<file path="config.mk">
export PLATFORM = asap7
export DESIGN_NAME = video_core_pattern_gen
export DESIGN_NICKNAME = d
export VERILOG_FILES = /design/src/rtl/video_core_pattern_gen.sv
export SDC_FILE = /design/constraint.sdc
export NUM_CORES = 1
export LEC_CHECK = 0
export BUFFER_PORTS_ARGS = -buffer_cell BUFx2_ASAP7_75t_R
export CAP_MARGIN = 20
export CORE_MARGIN = 1
export CORE_UTILIZATION = 45
export CORNER = TC
export CTS_CLUSTER_SIZE = 8
export DETAILED_ROUTE_END_ITERATION = 8
export GPL_TIMING_DRIVEN = 1
export PLACE_DENSITY = 0.71
export SLEW_MARGIN = 15
export SYNTH_ARGS = -nofsm -noshare
export SYNTH_HDL_FRONTEND = slang
export SYNTH_SLANG_ARGS = --single-unit
</file>
<file path="constraint.sdc">
# times in ps, capacitances in fF
create_clock -name clk -period 360 [get_ports clk]
set_input_delay 72 -clock clk [delete_from_list [all_inputs] [get_ports clk]]
set_output_delay 72 -clock clk [all_outputs]
set_load 10 [all_outputs]
</file>
<file path="src/rtl/video_core_pattern_gen.sv">
// Test-pattern pixel source: streams H_DISPLAY x V_DISPLAY pixels in raster order.
// Latency: first pixel valid one cycle after a load is allowed; one pixel/cycle sustained.
// Backpressure: src_* outputs are held stable while src_vld & ~src_rdy; no pixel dropped or repeated.
//
// Ports:
//   clk, rst       clock, synchronous active-high reset
//   enable         permits loading of new pixels into the output register
//   mode           pattern select (0 bars, 1 checker, 2 solid, 3 border), latched at frame start
//   solid_rgb      colour for mode 2, latched at frame start
//   src_vld/rdy    output valid/ready handshake
//   src_fc         pixel coordinates (x = column, y = row)
//   src_rgb        pixel colour, R in MSBs, then G, then B
//   src_sof        marks pixel (0,0)

typedef struct packed {
    logic [11:0] x;
    logic [11:0] y;
} vga_fc_t;

module video_core_pattern_gen #(
    parameter int RGB_SIZE  = 12,
    parameter int H_DISPLAY = 640,
    parameter int V_DISPLAY = 480,
    parameter int BORDER_W  = 1
) (
    input  logic                clk,
    input  logic                rst,
    input  logic                enable,
    input  logic [1:0]          mode,
    input  logic [RGB_SIZE-1:0] solid_rgb,
    output logic                src_vld,
    input  logic                src_rdy,
    output vga_fc_t             src_fc,
    output logic [RGB_SIZE-1:0] src_rgb,
    output logic                src_sof
);

    localparam int          C        = RGB_SIZE / 3;
    localparam logic [11:0] X_LAST   = 12'(H_DISPLAY - 1);
    localparam logic [11:0] Y_LAST   = 12'(V_DISPLAY - 1);
    localparam logic [11:0] BAR_LAST = 12'(H_DISPLAY / 8 - 1);
    localparam logic [11:0] BW       = 12'(BORDER_W);
    localparam logic [11:0] X_BR     = 12'(H_DISPLAY - BORDER_W);
    localparam logic [11:0] Y_BR     = 12'(V_DISPLAY - BORDER_W);

    // Position of the next pixel to be loaded into the output register.
    logic [11:0]         x;
    logic [11:0]         y;
    // Bar position tracked incrementally alongside x so no divider is needed.
    logic [11:0]         bar_px;
    logic [2:0]          bar_idx;
    logic [1:0]          mode_q;
    logic [RGB_SIZE-1:0] solid_q;

    logic                fire;
    logic                load;
    logic                first;
    logic                x_wrap;
    logic [1:0]          cur_mode;
    logic [RGB_SIZE-1:0] cur_solid;
    logic [2:0]          rgb_on;
    logic [RGB_SIZE-1:0] pix_rgb;

    assign fire   = src_vld & src_rdy;
    assign load   = enable & (~src_vld | fire);
    assign first  = (x == 12'd0) && (y == 12'd0);
    assign x_wrap = (x == X_LAST);

    // Pixel (0,0) already belongs to the new frame, so it uses the live
    // inputs that are being latched in the same cycle.
    assign cur_mode  = first ? mode      : mode_q;
    assign cur_solid = first ? solid_rgb : solid_q;

    always_comb begin
        rgb_on  = 3'b000;
        pix_rgb = '0;
        case (cur_mode)
            2'd0: begin
                // Bar order white..black is the binary count of the
                // inverted {G, R, B} enables.
                rgb_on = {~bar_idx[1], ~bar_idx[2], ~bar_idx[0]};
            end
            2'd1: begin
                rgb_on = {3{x[5] ^ y[5]}};
            end
            2'd3: begin
                rgb_on = {3{(x < BW) || (x >= X_BR) || (y < BW) || (y >= Y_BR)}};
            end
            default: begin
                rgb_on = 3'b000;
            end
        endcase
        if (cur_mode == 2'd2) begin
            pix_rgb = cur_solid;
        end else begin
            pix_rgb = {{C{rgb_on[2]}}, {C{rgb_on[1]}}, {C{rgb_on[0]}}};
        end
    end

    always_ff @(posedge clk) begin
        if (rst) begin
            src_vld <= 1'b0;
            src_sof <= 1'b0;
            src_fc  <= '0;
            src_rgb <= '0;
            x       <= '0;
            y       <= '0;
            bar_px  <= '0;
            bar_idx <= '0;
            mode_q  <= '0;
            solid_q <= '0;
        end else if (load) begin
            src_vld   <= 1'b1;
            src_fc.x  <= x;
            src_fc.y  <= y;
            src_rgb   <= pix_rgb;
            src_sof   <= first;
            if (first) begin
                mode_q  <= mode;
                solid_q <= solid_rgb;
            end
            if (x_wrap) begin
                x       <= '0;
                bar_px  <= '0;
                bar_idx <= '0;
                y       <= (y == Y_LAST) ? 12'd0 : y + 12'd1;
            end else begin
                x <= x + 12'd1;
                if (bar_px == BAR_LAST) begin
                    bar_px  <= '0;
                    bar_idx <= bar_idx + 3'd1;
                end else begin
                    bar_px <= bar_px + 12'd1;
                end
            end
        end else if (fire) begin
            src_vld <= 1'b0;
        end
    end

endmodule

</file>
==> results.toml, run 1 <==
[timing]
tightest_slew_ps = 138
setup_violations = 0
min_period_ps = 333
finalMaxSlewViolations = 0
slew_headroom_pct = 57.0
max_freq_mhz = 3000
post-route-period-util_pct = 92.5
skew_ps = 4.66
rsz0062_at_grt = "false"
finalSetupTns_ps = 0
finalHoldViolations = 0

[worst_setup_path]
crit_fanout = 8
reg2reg_from = "x[5]$_SDFFE_PP0P_"
cp.required_ps = 414
r2r_slack_ps = 27
critPathCaptureType = "register"
critPathKind = "register to register"
crit_arrival_ps = 387
r2r-end = "y[11]$_SDFFE_PP0P_"
crit_path_start_kind = "register"
r2r_cells = 6

[detailed_routing]
drt-total-wl_microns = 1100
drt_first_pass_iters = 3
wl_per_cell_microns = 1.81
wl_m4_microns = 97
wl_m2_microns = 477
vias = 4212
viasPerCell = 6.90
route.detailed.drc = 0
drt_iter0_markers = 60
wl_m3_microns = 497
drtAntennaViolNets = 0

[global_route]
grt_max_degree = 49
grt_pass1_wl_microns = 1830
grt_use_total_pct = 7.38
first_global_vias = 3911
grt_overflow = 0

[placed_design]
dp_cells = 594
gp_congestion = 0.534
hpwl_microns = 779
port_buffers = 55

[cts]
cts-hold-fix-buffers = 0
cts_tree = "done"
clock-root-buffer = "BUFx4"
htreeDepth = 3
post-cts-setup-buffers = 0
clock_latency_ps = 65
clkSinkCount = 91
ctsResizeCount = 0
clk_pin_slew_ps = 27
cts_buffers = 9
cts_max_path_buffers = 2

[power_and_ir_drop]
cellPowerDensity_nw_per_um2 = 9770
p_leak_nw = 63.5
ir_drop_mv = 3.01

[layout]
final_nets = 537
final_cells = 610
diodes = 0
layout_common_cells = "DFFHQNx1, NAND2x1, BUFx2"
layout-drive-gt1-share_pct = 35.3
area_delta_synth_final_pct = 13.8
final_common_cell = "DFFHQNx1"

[floorplanning]
die_h_microns = 13.7
rows = 43
start_util_pct = 45.5
core_area_sq_um = 135
die_area_sq_um = 188
die_w_microns = 13.7
ios = 56

[worst_hold_path]
min_to = "src_vld$_SDFFE_PP0P_"
hold_depth = 2
hp-start = "enable"
hold_class = "input pin to register"

[synth]
ys_warn_count = 1
yosysUniqueCellTypes = 28
synth_xor_area_share_pct = 2.86
async_flop_share_pct = 0
synthCells = 464
ys.flop_type = "DFFHQNx1"
synth_compound_area_share_pct = 19.2
syn_nets = 482
ys_seq_area_share_pct = 43.0
avgSynthCellArea_sq_um = 0.133
synthAdderAreaFrac_pct = 0
synth-seq-cells = 91
syn_area_sq_um = 61.7
synth_comb_area_leader = "simple AND/OR/NAND/NOR gates"
synth-simple-area-share_pct = 27.2

[outcome]
outcome = "finished, final reports clean"

[run]
drv_cap = 0
[cell usage after synthesis, types with 4 or more instances]
library cell  instances  share of area (%)
DFFHQNx1             91                 43
NAND2x1              73                 10
INVx1                52                3.7
OA211x2              41                7.8
OR3x1                29                4.1
AND3x1               28                4.0
BUFx2                27                3.2
OA21x2               20                3.3
AOI221x1             13                4.3
AND2x2               11                1.6
AND4x1               11                1.8
OAI21x1              10                1.9
OR4x1                10                1.7
OR2x2                 8                1.1
XOR2x2                8                2.1
AO21x1                5               0.71
BUFx3                 4               0.57
NOR2x1                4               0.57
[flip-flops by register name, indices dropped and copies added, names as in the netlist, 2 cells and up]
name / flops
solid_q: 12
bar_idx: 3
x: 12
mode_q: 2
src_fc: 24
y: 12
src_rgb: 12
bar_px: 12
[power breakdown]
part	switching (mW)	internal [mW]
clock network	0.0989	0.136
logic	0.0798	0.0420
registers	0.0103	0.318
total	0.189	0.496
[critical path, cell delays in order, from the launching register on]
cell      delay (ps)
DFFHQNx1          57
OR4x1             44
OR5x1             72
OR4x1             49
OR4x1             44
XOR2x2            37
AND2x4            18
[routing by layer]
layer	share of wire [%]	GRT usage, %	vias to the layer above
M1	-	-	1701
M2	43	17.8	2299
M3	45	13.3	184
M4	8.8	2.52	28
M5	2.7	2.63	0
M6	0	0	0
M7	0	0	-
[layout make-up]
cell class	instances	area, sq um
Clock buffer	16	2.51
Fill cell	690	65.2
Inverter	52	2.27
Multi-Input combinational cell	289	30.4
Sequential cell	91	26.5
Tap cell	86	2.51
Timing Repair Buffer	76	5.96
[cell families after synthesis]
group | Yosys count
xor+xnor | 11
simple gates | 183
compound gates | 95
buf+inv | 84
flops | 91
[worst max path at each step]
stage	startpoint	endpoint	slack, ps	depth (start not counted)
CTS	x[5]$_SDFFE_PP0P_	y[11]$_SDFFE_PP0P_	29	6
global route	x[5]$_SDFFE_PP0P_	y[11]$_SDFFE_PP0P_	21	6
floorplan	x[4]$_SDFFE_PP0P_	y[11]$_SDFFE_PP0P_	13	7
finish	x[5]$_SDFFE_PP0P_	y[11]$_SDFFE_PP0P_	27	6
global placement	enable	y[11]$_SDFFE_PP0P_	17	7
detailed placement	src_rdy	y[11]$_SDFFE_PP0P_	15	7
[through the flow]
stage / hold WS (ps) / total power [mW] / utilization (%) / setup slack [ps] / area, sq um
2_1_floorplan: 58.1 / 0.441 / - / 13.3 / 61.7
4_1_cts: 28.3 / 0.689 / 51.8 / 29.2 / 70.2
3_3_place_gp: 61.1 / 0.463 / 50.0 / 16.6 / 67.7
6_report: 30.9 / 0.685 / 51.8 / 26.9 / 70.2
5_1_grt: 25.1 / 0.703 / 51.8 / 21.1 / 70.2
3_5_place_dp: 61.2 / 0.464 / 50.0 / 15.2 / 67.7
Note: power is estimated with default switching activity, not from simulation.
==> run 2, diff against run 1 <==
CORE_MARGIN = 1.2   (was 1)
PLACE_DENSITY = 0.74   (was 0.71)
==> results.toml, run 2 (synthesized netlist as in run 1, its figures left out) <==
[worst_setup_path]
cp.required_ps = 412
r2r-end = "solid_q[8]$_SDFFE_PP0P_"
r2r_cells = 7
crit_path_start_kind = "register"
crit_arrival_ps = 384
crit_fanout = 28
critPathSlowestCell = "DFFHQNx1"
critPathTopFamily = "simple AND/OR/NAND/NOR gates"
cp.buffers_inverters = 1
r2r_slack_ps = 28
reg2reg_from = "y[11]$_SDFFE_PP0P_"
crit_path_max_incr_delay_ps = 73
crit_path_cell_trace = "AND4x1 -> AND3x1 -> AND4x1 -> NAND2x1 -> BUFx3 -> NAND2x1 -> OA211x2"
critPathCaptureType = "register"
critPathKind = "register to register"

[cts]
cts-hold-fix-buffers = 0
post-cts-setup-buffers = 0
clock_latency_ps = 65
cts_tree = "done"
cts_max_path_buffers = 2
clkSinkCount = 91
htreeDepth = 3
clock-root-buffer = "BUFx4"
ctsResizeCount = 0
clk_pin_slew_ps = 26
cts_buffers = 9

[power_and_ir_drop]
p_clk_share_pct = 26.3
netSwitchingPower_mw = 0.186
cellPowerDensity_nw_per_um2 = 8820
sw_frac_of_total_pct = 30.5
total_power_mw = 0.610
p_int_mw = 0.424
ir_drop_mv = 3.03
p_leak_nw = 61.9
power_frac_seq_pct = 54.0
power_frac_comb_pct = 19.8

[timing]
slew_headroom_pct = 57.5
post-route-period-util_pct = 92.2
holdWs_ps = 31.7
finalSetupTns_ps = 0
skew_ps = 4.65
setup_violations = 0
min_period_ps = 332
finalHoldViolations = 0
finalMaxSlewViolations = 0
rsz0062_at_grt = "false"
tightest_slew_ps = 136
max_freq_mhz = 3010

[layout]
layout-drive-gt1-share_pct = 35.3
nFillCells = 696
top_register = "src_fc"
final_common_cell = "DFFHQNx1"
final_nets = 539
layout_common_cells = "DFFHQNx1, NAND2x1, BUFx2"
final_util_pct = 52.3
area_delta_synth_final_pct = 12.1
diodes = 0
largest_reg_flops = 24
final_cells = 608

[floorplanning]
start_util_pct = 46.6
die_w_microns = 14.1
core_area_sq_um = 132
ios = 56
die_h_microns = 14.1
die_area_sq_um = 199
rows = 42

[detailed_routing]
drtAntennaViolNets = 0
viasPerCell = 6.88
wl_per_cell_microns = 1.82
drt-total-wl_microns = 1110
route.detailed.drc = 0
drt_first_pass_iters = 4
vias = 4181
drt_iter0_markers = 53

[placed_design]
gp_congestion = 0.549
hpwl_microns = 794
port_buffers = 55
dp_cells = 594

[worst_hold_path]
min_to = "src_vld$_SDFFE_PP0P_"
hold_class = "input pin to register"
hp-start = "enable"
hold_depth = 2

[global_route]
grt_overflow = 0
grt_max_degree = 47
grt_use_total_pct = 6.95
first_global_vias = 3927
grt_pass1_wl_microns = 1790

[run]
drv_cap = 0

[outcome]
outcome = "finished, final reports clean"
-- run 2: cell count changes in the layout (fill, tap and decap cells not counted), sizes merged --
cell	delta
BUF	-2
INV	+2
-- run 2: worst max-delay path by stage --
| stage | to | from | slack (ps) | depth (start not counted) |
|---|---|---|---|---|
| floorplan | y[11]$_SDFFE_PP0P_ | x[4]$_SDFFE_PP0P_ | 13 | 7 |
| global placement | y[11]$_SDFFE_PP0P_ | enable | 30 | 7 |
| detailed placement | y[11]$_SDFFE_PP0P_ | enable | 28 | 7 |
| CTS | solid_q[7]$_SDFFE_PP0P_ | y[11]$_SDFFE_PP0P_ | 33 | 7 |
| global route | solid_q[7]$_SDFFE_PP0P_ | y[11]$_SDFFE_PP0P_ | 22 | 7 |
| finish | solid_q[8]$_SDFFE_PP0P_ | y[11]$_SDFFE_PP0P_ | 28 | 7 |
-- run 2: per-layer routing --
layer  part of all wire (%)  vias up  wire, microns  global-route usage, %
M7                        0        -              0                      0
M6                        0        0              0                      0
M5                      2.8        0             31                   2.34
M4                      8.3       38             92                   2.60
M3                       47      166            517                   13.2
M2                       42     2274            464                   15.9
M1                        -     1703              -                      -
-- run 2: area by class of cell --
type,count,area [sq um],share of cell area [%]
sequential,91,26.5,38.4
clock buffer,12,1.27,1.83
multi-input combinational,289,30.4,44.0
tap,84,2.45,3.54
clock inverter,2,0.146,0.211
inverter,52,2.27,3.29
timing repair buffer,78,6.08,8.79
-- run 2: power groups by stage --
stage | Clock (mW) | Sequential (mW) | Combinational [mW]
after floorplan | 0 | 0.340 | 0.101
after detailed placement | 0 | 0.342 | 0.121
after CTS | 0.162 | 0.329 | 0.122
after global routing | 0.170 | 0.330 | 0.126
final | 0.160 | 0.329 | 0.121
after global placement | 0 | 0.342 | 0.120
-- run 2: worst reg2reg max path: stages, from the launching register on --
cell      delay [ps]
DFFHQNx1          73
AND4x1            44
AND3x1            48
AND4x1            44
NAND2x1           11
BUFx3             40
NAND2x1           31
OA211x2           29
-- run 2: metrics by stage --
stage               area [sq um]  setup slack [ps]
finish                      69.2              27.9
global route                69.2              22.3
CTS                         69.2              33.1
detailed placement          67.7              28.3
global placement            67.7              30.4
floorplan                   61.7              13.3
==> run 3, diff against run 2 <==
BUFFER_PORTS_ARGS = default   (was -buffer_cell BUFx2_ASAP7_75t_R)
CORE_UTILIZATION = 60   (was 45)
DONT_BUFFER_PORTS = 1   (was default)
PLACE_DENSITY = 0.86   (was 0.74)
==> results.toml, run 3 (synthesized netlist as in run 1, its figures left out) <==
[worst_setup_path]
critPathTopFamily = "simple AND/OR/NAND/NOR gates"
crit_arrival_ps = 407
cp.required_ps = 416
worst-path-stages = 6
crit_path_max_incr_delay_ps = 71
cp.buffers_inverters = 0
crit_fanout = 8
crit_path_cell_trace = "OR4x1 -> OR5x1 -> OR4x1 -> OR4x1 -> XOR2x2 -> AND2x4"
crit_path_start_kind = "register"
crit_top_cell = "OR4x1"
critPathSlowestCell = "OR5x1"
r2r_cells = 6
critPathCaptureType = "register"
critPathKind = "register to register"

[detailed_routing]
drtAntennaViolNets = 0
viasPerCell = 7.36
drt_first_pass_iters = 4
route.detailed.drc = 0
wl_m4_microns = 134
drt_iter0_markers = 83
drt-total-wl_microns = 1070
wl_per_cell_microns = 1.98
vias = 3967
wl_m2_microns = 392
wl_m3_microns = 499

[global_route]
grt_pass1_wl_microns = 1720
first_global_vias = 3684
grt_max_degree = 42
grt_overflow = 0
grt_use_total_pct = 8.46

[cts]
ctsResizeCount = 0
clkSinkCount = 91
cts_tree = "done"
clock-root-buffer = "BUFx2"
cts_max_path_buffers = 2
cts_buffers = 9
cts-hold-fix-buffers = 1
clock_latency_ps = 68
htreeDepth = 3
post-cts-setup-buffers = 0
clk_pin_slew_ps = 40

[layout]
layout_common_cells = "DFFHQNx1, NAND2x1, INVx1"
final_util_pct = 66.0
largest_reg_flops = 24
layout-drive-gt1-share_pct = 27.4
diodes = 0
nFillCells = 496
final_common_cell = "DFFHQNx1"
top_register = "src_fc"
design_area_sq_um = 64.4
area_delta_synth_final_pct = 4.49
final_nets = 481

[timing]
max_freq_mhz = 2850
finalHoldViolations = 0
slew_headroom_pct = 56.6
tightest_slew_ps = 139
post-route-period-util_pct = 97.5
setup_violations = 0
min_period_ps = 351
rsz0062_at_grt = "false"
holdWs_ps = 7.83
skew_ps = 6.64
finalMaxSlewViolations = 0
finalSetupTns_ps = 0

[placed_design]
gp_congestion = 0.578
port_buffers = 0
placed_cell_area_sq_um = 62.9
hpwl_microns = 766

[run]
drv_cap = 0

[outcome]
outcome = "finished, final reports clean"

[floorplanning]
die_h_microns = 12.5
die_area_sq_um = 157
start_util_pct = 63.2
core_area_sq_um = 97.6
rows = 36
die_w_microns = 12.5
ios = 56

[worst_hold_path]
hold_depth = 2
hold_class = "input pin to register"

[power_and_ir_drop]
p_leak_nw = 56.2
ir_drop_mv = 3.83
cellPowerDensity_nw_per_um2 = 9020
[run 3: cell types whose count changed in the layout (fill, tap and decap cells not counted), sizes merged]
cell	delta
BUF	-56
INV	-1
[run 3: through the flow]
stage / setup WS, ps / total power, mW / cells
2_1_floorplan: 13.3 / 0.441 / 464
3_3_place_gp: 24.1 / 0.445 / 521
3_5_place_dp: 18.1 / 0.446 / 521
4_1_cts: 10.2 / 0.583 / 537
5_1_grt: 3.65 / 0.596 / 539
6_report: 9.16 / 0.581 / 539
[run 3: power by group]
group	internal, mW	total, mW	switching (mW)
combinational	0.0314	0.106	0.0747
sequential	0.317	0.328	0.0110
clock	0.0532	0.147	0.0937
total	0.402	0.581	0.179
[run 3: worst paths after layout]
| kind | start | end | slack [ps] |
|---|---|---|---|
| worst min register to register | src_rgb[5]$_SDFFE_PP0P_ | src_rgb[5]$_SDFFE_PP0P_ | 61 |
| worst max-delay path | x[5]$_SDFFE_PP0P_ | y[11]$_SDFFE_PP0P_ | 9 |
| worst max register to register | x[5]$_SDFFE_PP0P_ | y[11]$_SDFFE_PP0P_ | 9 |
| worst min-delay path | rst | y[7]$_SDFFE_PP0P_ | 8 |
[run 3: final cells by class]
class | count | area (sq um) | area share (%)
clock buffers | 14 | 1.24 | 1.92
clock inverters | 1 | 0.0729 | 0.113
inverters | 52 | 2.27 | 3.53
multi-input cells | 289 | 30.4 | 47.2
flip-flops and latches | 91 | 26.5 | 41.2
well taps | 72 | 2.10 | 3.26
repair buffers | 20 | 1.82 | 2.83
[run 3: routing by layer]
layer  vias up  track usage [%]  share of wire (%)
M6           0                0                  0
M7           -                0                  0
M2        2102             18.3                 37
M3         238             16.4                 47
M4          39             4.36                 13
M1        1588                -                  -
M5           0             2.54                4.0
[run 3: worst register-to-register path, stage by stage (launching register included)]
cell and delay [ps]:
DFFHQNx1 61, OR4x1 44, OR5x1 71, OR4x1 59, OR4x1 48, XOR2x2 37
AND2x4 18
